File: src/rtl/ps2_receiver.sv
// ps2_receiver: synchronized, glitch-filtered PS/2 device-to-host byte receiver
// with odd-parity/stop-bit checking and an inter-edge timeout.
module ps2_receiver #(
    parameter int FILTER_LEN     = 8,
    parameter int TIMEOUT_CYCLES = 50000
) (
    input  logic       clk,
    input  logic       reset,
    input  logic       ps2_clk,
    input  logic       ps2_data,
    output logic [7:0] scan_code,
    output logic       scan_ready,
    output logic       frame_error
);
    localparam int FW = $clog2(FILTER_LEN + 1);
    localparam int TW = $clog2(TIMEOUT_CYCLES + 1);
    typedef enum logic {IDLE, RECEIVE} state_t;
    state_t          state_q, state_d;
    logic [1:0]      pclk_q, pclk_d, pdat_q, pdat_d;
    logic            filt_q, filt_d, par_q, par_d, ready_q, ready_d, err_q, err_d;
    logic [FW-1:0]   fcnt_q, fcnt_d;
    logic [3:0]      bit_cnt_q, bit_cnt_d;
    logic [7:0]      shift_q, shift_d, code_q, code_d;
    logic [TW-1:0]   to_q, to_d;
    logic            fall, sdat;
    always_comb begin
        pclk_d    = {pclk_q[0], ps2_clk};
        pdat_d    = {pdat_q[0], ps2_data};
        sdat      = pdat_q[1];
        fcnt_d    = '0;
        filt_d    = filt_q;
        fall      = 1'b0;
        // filtered level flips on the FILTER_LEN-th consecutive differing sample
        if (pclk_q[1] != filt_q) begin
            if (fcnt_q == FW'(FILTER_LEN - 1)) begin
                filt_d = pclk_q[1];
                fall   = filt_q;
            end else begin
                fcnt_d = fcnt_q + 1'b1;
            end
        end
        state_d   = state_q;
        bit_cnt_d = bit_cnt_q;
        shift_d   = shift_q;
        par_d     = par_q;
        code_d    = code_q;
        ready_d   = 1'b0;
        err_d     = 1'b0;
        to_d      = (fall || state_q == IDLE) ? '0 : to_q + 1'b1;
        if (state_q == IDLE) begin
            if (fall && !sdat) begin
                state_d   = RECEIVE;
                bit_cnt_d = 4'd1;
                shift_d   = '0;
            end
        end else if (fall) begin
            if (bit_cnt_q <= 4'd8) begin
                shift_d   = {sdat, shift_q[7:1]};
                bit_cnt_d = bit_cnt_q + 4'd1;
            end else if (bit_cnt_q == 4'd9) begin
                par_d     = sdat;
                bit_cnt_d = bit_cnt_q + 4'd1;
            end else begin
                state_d   = IDLE;
                bit_cnt_d = '0;
                ready_d   = sdat && ^{shift_q, par_q};
                err_d     = !ready_d;
                code_d    = ready_d ? shift_q : code_q;
            end
        end else if (to_q == TW'(TIMEOUT_CYCLES)) begin
            state_d   = IDLE;
            bit_cnt_d = '0;
            shift_d   = '0;
            err_d     = 1'b1;
            to_d      = '0;
        end
    end
    always_ff @(posedge clk) begin
        if (reset) begin
            pclk_q    <= 2'b11;
            pdat_q    <= 2'b11;
            filt_q    <= 1'b1;
            fcnt_q    <= '0;
            state_q   <= IDLE;
            bit_cnt_q <= '0;
            shift_q   <= '0;
            par_q     <= 1'b0;
            to_q      <= '0;
            code_q    <= '0;
            ready_q   <= 1'b0;
            err_q     <= 1'b0;
        end else begin
            pclk_q    <= pclk_d;
            pdat_q    <= pdat_d;
            filt_q    <= filt_d;
            fcnt_q    <= fcnt_d;
            state_q   <= state_d;
            bit_cnt_q <= bit_cnt_d;
            shift_q   <= shift_d;
            par_q     <= par_d;
            to_q      <= to_d;
            code_q    <= code_d;
            ready_q   <= ready_d;
            err_q     <= err_d;
        end
    end
    assign scan_code   = code_q;
    assign scan_ready  = ready_q;
    assign frame_error = err_q;
endmodule

File: config.mk
export PLATFORM = ihp-sg13g2
export DESIGN_NAME = ps2_receiver
export DESIGN_NICKNAME = d
export VERILOG_FILES = /design/src/rtl/ps2_receiver.sv
export SDC_FILE = /design/constraint.sdc
export NUM_CORES = 1
export LEC_CHECK = 0
export ABC_CLOCK_PERIOD_IN_PS = 1800
export BUFFER_PORTS_ARGS = -buffer_cell sg13g2_buf_2
export CAP_MARGIN = 20
export CELL_PAD_IN_SITES_DETAIL_PLACEMENT = 1
export CELL_PAD_IN_SITES_GLOBAL_PLACEMENT = 2
export CORE_MARGIN = 17
export CORE_UTILIZATION = 43
export CTS_BUF_LIST = sg13g2_buf_4
export DETAILED_ROUTE_END_ITERATION = 16
export GPL_TIMING_DRIVEN = 0
export PLACE_DENSITY = 0.83
export SETUP_SLACK_MARGIN = 0.02
export SYNTH_ARGS = -nofsm -noshare
export SYNTH_HDL_FRONTEND = slang
export SYNTH_SLANG_ARGS = --single-unit
File: constraint.sdc
create_clock -name clk -period 1.8 [get_ports clk]
set_clock_uncertainty 0.05 [all_clocks]
set_input_delay 0.18 -clock clk [delete_from_list [all_inputs] [get_ports clk]]
set_output_delay 0.18 -clock clk [all_outputs]
set_load 0.1 [all_outputs]
* Word level (Yosys, flattened, before mapping)
Index checks and enable logic that the tools add are counted.
Widths: inputs -> output; s select.
** Storage, ports and cells
- Input bits :: 4
- Logic and storage cells :: 69
- Output and inout bits :: 10
- Bits in registers :: 49
** Cells by class
- Bitwise operators :: 5
- Add/sub/neg operators :: 3
- Equal/unequal tests :: 6
- $lt $le $gt $ge :: 1
- Reduce and logical (&&, ||, !) cells :: 15
- Mux-type cells :: 27
** Operators with widths (number)
- $mux 16 :: 4
- $mux 8 :: 5
- $mux 4 :: 6
- $add 16x1->16 const B :: 1
- $eq 16x16->1 const B :: 1
- $mux 1 :: 12
- $reduce_xor 9->1 :: 1
- $add 4x1->4 const B :: 2
- $not 1->1 :: 5
- $reduce_and 5->1 :: 1
- $reduce_or 5->1 :: 1
- $eq 4x3->1 const B :: 1
- $eq 4x4->1 const B :: 1
- $le 4x4->1 const B :: 1
- $reduce_and 2->1 :: 2
- $reduce_and 4->1 :: 1
- $ne 3x1->1 const B :: 1
- $ne 3x2->1 const B :: 1
- $reduce_and 3->1 :: 1
- $reduce_or 3->1 :: 1
- $logic_and 1x1->1 :: 2
- $logic_not 1->1 :: 2
- $reduce_bool 2->1 :: 1
- $reduce_or 2->1 :: 1
- 2 further kinds :: 2

* Depth between registers and ports, before layout
Gate-level depths: netlist (run 1).
- Word-level depth :: 8
- Depth in mapped cells :: 8
- Depth with buffers taken out :: 6

* Worst setup path before layout (run 1)
OpenSTA, ideal clock, no wires.
- Kind :: register to register
- Start point :: register fcnt_q[0]
- End point :: register code_q[0] (netlist: scan_code[0])
- Required time :: 1.632 ns
- Path buffers :: 2
- Path slack :: 0.515 ns
- Library setup time :: 0.118 ns
- Stages on the path, launching flop included :: 9
- Clock period less this slack :: 1.285 ns
- Data arrival time :: 1.117 ns
- Cells stage by stage :: dfrbpq_1 -> and3_2 -> and2_1 -> and3_1 -> buf_8 -> nand4_1 -> mux2_1 -> buf_4 -> mux2_1
** Between the ends
- Longest elaborated chain between the ends :: 4
** Ends and longest elaborated chain
- from (decl) :: RTL line 21 : logic [FW-1:0] fcnt_q, fcnt_d;
- from (signal assigned) :: RTL line 96 : fcnt_q <= fcnt_d;
- $eq 4x3->1 :: RTL line 35 : if (fcnt_q == FW'(FILTER_LEN - 1)) begin
- $mux 1 :: RTL line 35
- $mux 1 :: RTL line 34 : if (pclk_q[1] != filt_q) begin
- $reduce_and 5->1 (no line)
- to (signal assigned) :: RTL line 102 : code_q <= code_d;
- to (decl) :: RTL line 23 : logic [7:0] shift_q, shift_d, code_q, code_d;
No other way between the ends.
A chain may end at the register's enable or synchronous reset.

* Worst setup path in the final report (run 1)
- Start point :: register filt_q
- End point :: register to_q[14]
** Between the ends
- Longest elaborated chain between the ends :: 7
- Elaborated cells between the ends (all ways) :: 8
- Classes of those cells :: eq/ne (1); mux (6); reduce/logical (1)
** Ends and longest elaborated chain
- from (decl) :: RTL line 20 : logic filt_q, filt_d, par_q, par_d, ready_q, ready_d, err_q, err_d;
- from (signal assigned) :: RTL line 95 : filt_q <= filt_d;
- $mux 1 or $ne 1x1->1 (tied branches) :: RTL line 35, 34
- $mux 1 * :: RTL line 34
- $logic_or 1x1->1 :: RTL line 49 : to_d = (fall || state_q == IDLE) ? '0 : to_q + 1'b1;
- $mux 16 :: RTL line 49
- $mux 16 :: RTL line 70 : end else if (to_q == TW'(TIMEOUT_CYCLES)) begin
- $mux 16 :: RTL line 56 : end else if (fall) begin
- $mux 16 * :: RTL line 50 : if (state_q == IDLE) begin
- to (signal assigned) :: RTL line 101 : to_q <= to_d;
- to (decl) :: RTL line 24 : logic [TW-1:0] to_q, to_d;
Mark *: on every way between the ends. The rest lies on a longest branch, timed or not.

==> results of run 1 <==
metrics by stage:
step           utilization [%]  power [mW]  instance area (µm²)  std cells
3_3_place_gp             49.47       1.510                 4901        305
2_1_floorplan                -       1.503                 4783        292
5_1_grt                  51.47       2.003                 5098        325
6_report                 51.47       1.941                 5098        325
4_1_cts                  51.47       1.960                 5098        325
3_5_place_dp             49.76       1.512                 4930        309
Yosys cell counts:
| master | instances | area share [%] |
|---|---|---|
| a21o_1 | 9 | 2.6 |
| a21oi_1 | 11 | 2.3 |
| and2_1 | 12 | 2.5 |
| and3_1 | 2 | 0.57 |
| and3_2 | 1 | 0.29 |
| and4_1 | 1 | 0.33 |
| buf_1 | 5 | 0.82 |
| buf_2 | 1 | 0.20 |
| buf_4 | 1 | 0.33 |
| buf_8 | 1 | 0.53 |
| dfrbpq_1 | 49 | 54 |
| inv_1 | 6 | 0.74 |
| mux2_1 | 12 | 4.9 |
| nand2_1 | 14 | 2.3 |
| nand2b_1 | 6 | 1.2 |
| nand3_1 | 8 | 1.6 |
| nand3b_1 | 1 | 0.29 |
| nand4_1 | 6 | 1.5 |
| nor2_1 | 26 | 4.3 |
| nor2_2 | 1 | 0.25 |
| nor2b_1 | 19 | 3.9 |
| nor2b_2 | 1 | 0.29 |
| nor3_1 | 6 | 1.2 |
| nor4_2 | 2 | 0.98 |
| o21ai_1 | 6 | 1.2 |
| or2_1 | 9 | 1.8 |
| tiehi | 1 | 0.16 |
| xnor2_1 | 13 | 4.3 |
| xor2_1 | 14 | 4.6 |
registers in the layout, indices dropped and copies added, names as in the netlist:
register     cells
state_q          1
pdat_q           2
frame_error      1
scan_ready       1
pclk_q           2
par_q            1
fcnt_q           4
scan_code        8
shift_q          8
filt_q           1
bit_cnt_q        4
to_q            16
cells in the final DEF, fill, tap and decap left out:
cell type / n
xnor2_1: 13
nor3_1: 6
buf_4: 10
tiehi: 49
and3_1: 2
nand3_1: 8
inv_1: 13
buf_1: 9
nand2b_1: 6
nand3b_1: 1
and4_1: 1
nand4_1: 6
buf_8: 1
a21oi_1: 11
nor2_1: 26
nand2_1: 14
and3_2: 1
o21ai_1: 6
buf_2: 14
nor2b_2: 1
xor2_1: 14
nor2_2: 1
mux2_1: 12
a21o_1: 9
and2_1: 12
or2_1: 9
nor2b_1: 19
dfrbpq_1: 49
nor4_2: 2
routing by layer:
layer | vias up | global-route usage (%)
Metal5 | - | 0
Metal4 | 0 | 0
Metal3 | 0 | 8.558
Metal2 | 696 | 13.83
Metal1 | 952 | -
power by group:
part,internal [mW],switching [mW]
clock network,0.196,0.252
logic,0.00718,0.0240
registers,1.46,0.00199
total,1.66,0.278
final cells by class:
class,instances,area [µm²],share of cell area [%]
Multi-Input combinational cell,180,1911,37.47
Tie cell,49,355.6,6.975
Inverter,6,32.66,0.6406
Clock buffer,9,130.6,2.562
Clock inverter,7,38.10,0.7473
Sequential cell,49,2400,47.08
Buffer,8,83.46,1.637
Timing Repair Buffer,17,147.0,2.883
worst paths after layout:
kind / end / depth (start not counted)
max: to_q[14] / 8
min: pclk_q[0] / 2
max reg2reg: to_q[14] / 8
min reg2reg: pdat_q[1] / 1
kinds of logic after synthesis:
| group | count (synthesis) | share of synthesized area [%] |
|---|---|---|
| compound gates | 26 | 6.056 |
| xor+xnor | 27 | 8.838 |
| buf+inv | 14 | 2.619 |
| flops | 49 | 54.13 |
| mux | 12 | 4.910 |
| other cells | 1 | 0.1637 |
| simple gates | 115 | 23.28 |
==> results by group, run 1 <==
Outcome
  – Outcome: finished, final reports clean

Clock tree
  – Root buffer cell: buf_4
  – Hold_buf cts: 0
  – Post-cts resize count: 0
  – Total CTS buffers: 9
  – CTS HTree Levels: 3
  – CTS sink cnt: around 50
  – CTS tree: done
  – Clk buf depth: 2
  – Worst-Skew Late Latency: 0.23 ns
  – Worst-path clk slew: 0.05 ns
  – # Post-CTS Setup Buffers: 0

Timing
  – WHS: between 0.06 and 0.07 ns
  – Fin crit share: 85.49%
  – Worst-margin pin slew: roughly 0.27 ns
  – RSZ-0062 raised after global routing: no
  – Period minus WS final: 1.539 ns
  – Max Fclk: 649.8 MHz
  – Max_slew headroom: 89.43%
  – Hold Violations, Final: 0
  – Count of final setup violators: 0
  – Final WS setup: 0.2611 ns
  – Setup TNS: 0 ns
  – Count of final max-slew check failures: 0
  – Max-fanout violation count: 0

Worst setup path
  – Critical-path cell list: nor2b_1 > nand3_1 > nand2b_1 > buf_1 > buf_1 > a21o_1 > buf_1 > nor2_1
  – Arrival @ worst endpoint: 1.60 ns
  – RR Startpoint: filt_q
  – Slowest stage cell on the critical path: nand3_1
  – Setup CP Type: reg -> reg
  – CP most frequent cell: buf_1
  – Critical Path Max Stage Delay: 0.23 ns
  – Worst Path Required: around 1.9 ns
  – Crit end category: register
  – Worst reg-to-reg setup slack: 0.26 ns
  – Worst-path maximum fanout: 8
  – Crit-path leading delay family: simple AND/OR/NAND/NOR gates
  – Crit path launch type: register
  – Setup crit start: filt_q
  – Buf/Inv on CP: 3

Floorplanning
  – TAP cells: 0
  – Boundary Pins: 14
  – Die area: 0.01837 mm²
  – FP Rows: 26
  – Die X: 135.6 µm
  – Die H: 135.6 µm
  – Area of the core: 0.009907 mm²
  – Initial core utilization: 44.76%

GRT
  – Initial antenna violation count: 0
  – Vias in the first global route: 1889
  – Largest net degree at the start of global routing: 9
  – GRT Util Overall: 5.447%
  – Global-route wire length before repair: 11100 µm
  – Overflow after GRT: 0

Drt
  – Drt via density: 5.071
  – Vias post-DR: about 1600
  – Routed Antenna Nets: 0
  – # DRC: 0
  – Detailed Routing Iterations Pass 1: 4
  – Top sig layer: Metal3
  – Iteration-0 DRC Markers: 84
  – DR WL Metal4: 0 µm
  – Routed length on Metal3: 2915 µm
  – Final wirelength: 6602 µm
  – Metal2 wire length: 3686 µm
  – Wirelength per Cell: 20.31 µm

Pwr
  – Power per Cell Area: approximately 380 mW/mm²
  – Pleak: 289.6 nW
  – Peak VDD IR: 3.249 mV

Logic synthesis
  – Synth warn: 1
  – Mean Syn Cell Area: about 18 µm²
  – Register area share after synthesis: 54.13%
  – Syn Std Cell Area: ~0.0044 mm²
  – Gate count of the mapped netlist: around 240
  – Flops & latches, synth: 49
  – Synth cell types: 29

Layout
  – Share of cells above drive strength 1: 9.231%
  – Syn-to-layout area delta: 14.98%
  – Filler instances: just under 700
  – Antenna Cells: 0
  – Layout Nets: 324

Job
  – Max Cap Viol: 0

Placement
  – Post-DP HPWL: 5017 µm
  – IO Port Bufs: 13
  – Placement Setup Slack: about 0.26 ns
  – GP Congestion: 0.4592

Hold path
  – Hold Path Origin: ps2_clk
  – Hold WC Path Type: in -> reg
(Power assumes the default switching activity.)
==> run 2, diff against run 1 <==
- PLACE_DENSITY: 0.83 -> not set
- PLACE_DENSITY_LB_ADDON: not set -> 0.08
==> results by group, run 2 (synthesis results as in run 1) <==
Outcome
  – Outcome: finished, final reports clean

GRT
  – Largest net degree at the start of global routing: 9
  – GRT Util Overall: 5.436%
  – Global-route wire length before repair: 11140 µm
  – Overflow after GRT: 0
  – Vias in the first global route: 1848
  – Initial antenna violation count: 0

Timing
  – Max-fanout violation count: 0
  – Max_slew headroom: a little under 90%
  – Period minus WS final: 1.535 ns
  – Setup TNS: 0 ns
  – RSZ-0062 raised after global routing: no
  – Count of final setup violators: 0
  – Count of final max-slew check failures: 0
  – Fin crit share: 85.27%
  – Hold Violations, Final: 0
  – Max Fclk: ~650 MHz
  – Final WS setup: ~0.27 ns
  – Worst-margin pin slew: 0.2903 ns

Layout
  – Syn-to-layout area delta: 14.98%
  – Share of cells above drive strength 1: 9.231%
  – Most flops, register: to_q
  – Max reg flops: 16
  – Post-layout util: 51.47%
  – Most frequent cells in the layout: dfrbpq_1, tiehi, nor2_1
  – Filler instances: 682
  – Antenna Cells: 0
  – Layout Nets: 324
  – Finished Layout Cells: 325

Clock tree
  – CTS tree: done
  – Root buffer cell: buf_4
  – Worst-Skew Late Latency: 0.23 ns
  – CTS HTree Levels: 3
  – # Post-CTS Setup Buffers: 0
  – Total CTS buffers: 9
  – Post-cts resize count: 0
  – Worst-path clk slew: 0.05 ns
  – Clk buf depth: 2
  – CTS sink cnt: 49
  – Hold_buf cts: 0

Pwr
  – Peak VDD IR: 2.911 mV
  – Total Power: 1.940 mW
  – Pleak: 287.2 nW
  – Power per Cell Area: 380.4 mW/mm²

Job
  – Max Cap Viol: 0

Worst setup path
  – Setup CP Type: reg -> reg
  – Critical-path cell list: nor2b_1 > nand3_1 > nand2b_1 > buf_1 > buf_1 > a21o_1 > buf_1 > nor2_1
  – Crit-path leading delay family: simple AND/OR/NAND/NOR gates
  – Worst reg-to-reg setup slack: 0.27 ns
  – Crit end category: register
  – Buf/Inv on CP: 3
  – Arrival @ worst endpoint: 1.60 ns
  – CP most frequent cell: buf_1
  – Critical Path Max Stage Delay: 0.24 ns
  – Crit path launch type: register
  – Worst-path maximum fanout: 8
  – Worst Path Required: 1.86 ns
  – Slowest stage cell on the critical path: nand3_1

Drt
  – Iteration-0 DRC Markers: 99
  – Vias post-DR: 1695
  – Drt via density: 5.215
  – Wirelength per Cell: 20.24 µm
  – DR WL Metal4: 37 µm
  – Routed length on Metal3: approximately 2800 µm
  – Final wirelength: 6578 µm
  – Routed Antenna Nets: 0
  – Detailed Routing Iterations Pass 1: 4
  – # DRC: 0
  – Metal2 wire length: 3777 µm

Floorplanning
  – Boundary Pins: 14
  – Area of the core: about 0.0099 mm²
  – Initial core utilization: 44.76%
  – FP Rows: 26
  – Die area: 0.01837 mm²
  – TAP cells: 0
  – Die H: 135.6 µm
  – Die X: 135.6 µm

Hold path
  – Hold WC Path Type: in -> reg

Placement
  – GP Congestion: ~0.45
  – Cell total after placement: 309
  – IO Port Bufs: 13
  – Placement Setup Slack: about 0.24 ns
  – Post-DP HPWL: 5013 µm
==> run 2: cell counts in the layout (fill, tap and decap cells not counted) <==
No cell type changed its count.
==> run 2: area by class of cell <==
class / instances / area [µm²] / share of cell area, %
flip-flops and latches: 49 / 2400 / 47.08
multi-input cells: 180 / 1911 / 37.47
tie cells: 49 / 355.6 / 6.975
repair buffers: 17 / 147.0 / 2.883
clock buffers: 9 / 130.6 / 2.562
plain buffers: 8 / 83.46 / 1.637
clock inverters: 7 / 38.10 / 0.7473
inverters: 6 / 32.66 / 0.6406
==> run 2: worst reg2reg max path: cells and delay by family (launching register included) <==
family                 cells  stage delay (ns)
buffers and inverters      3             0.46
AO/OA/AOI/OAI              1             0.11
AND/OR/NAND/NOR            4             0.59
flip-flops                 1             0.21
==> run 2: power by group <==
group / switching, mW / total [mW] / internal (mW)
Sequential: 0.00206 / 1.46 / 1.46
Clock: 0.251 / 0.447 / 0.196
Combinational: 0.0239 / 0.0311 / 0.00718
Total: 0.277 / 1.94 / 1.66
==> run 2: routing by layer <==
| layer | GRT usage [%] | share of wire [%] | vias up |
|---|---|---|---|
| Metal5 | 0 | 0 | - |
| Metal3 | 8.086 | 42 | 6 |
| Metal1 | - | - | 948 |
| Metal4 | 0 | 0.56 | 0 |
| Metal2 | 14.40 | 57 | 741 |
==> run 2: metrics by stage <==
stage               hold slack, ns  area, µm²
finish                     0.05884       5098
global route               0.03918       5098
CTS                        0.05266       5098
detailed placement          0.2234       4930
global placement            0.2188       4901
floorplan                   0.2165       4783
==> run 2: final timing paths <==
kind	cells after the start	from	end
worst max-delay path	8	filt_q	to_q[6]
worst min-delay path	2	ps2_data	pdat_q[0]
worst max register to register	8	filt_q	to_q[6]
worst min register to register	1	pdat_q[0]	pdat_q[1]
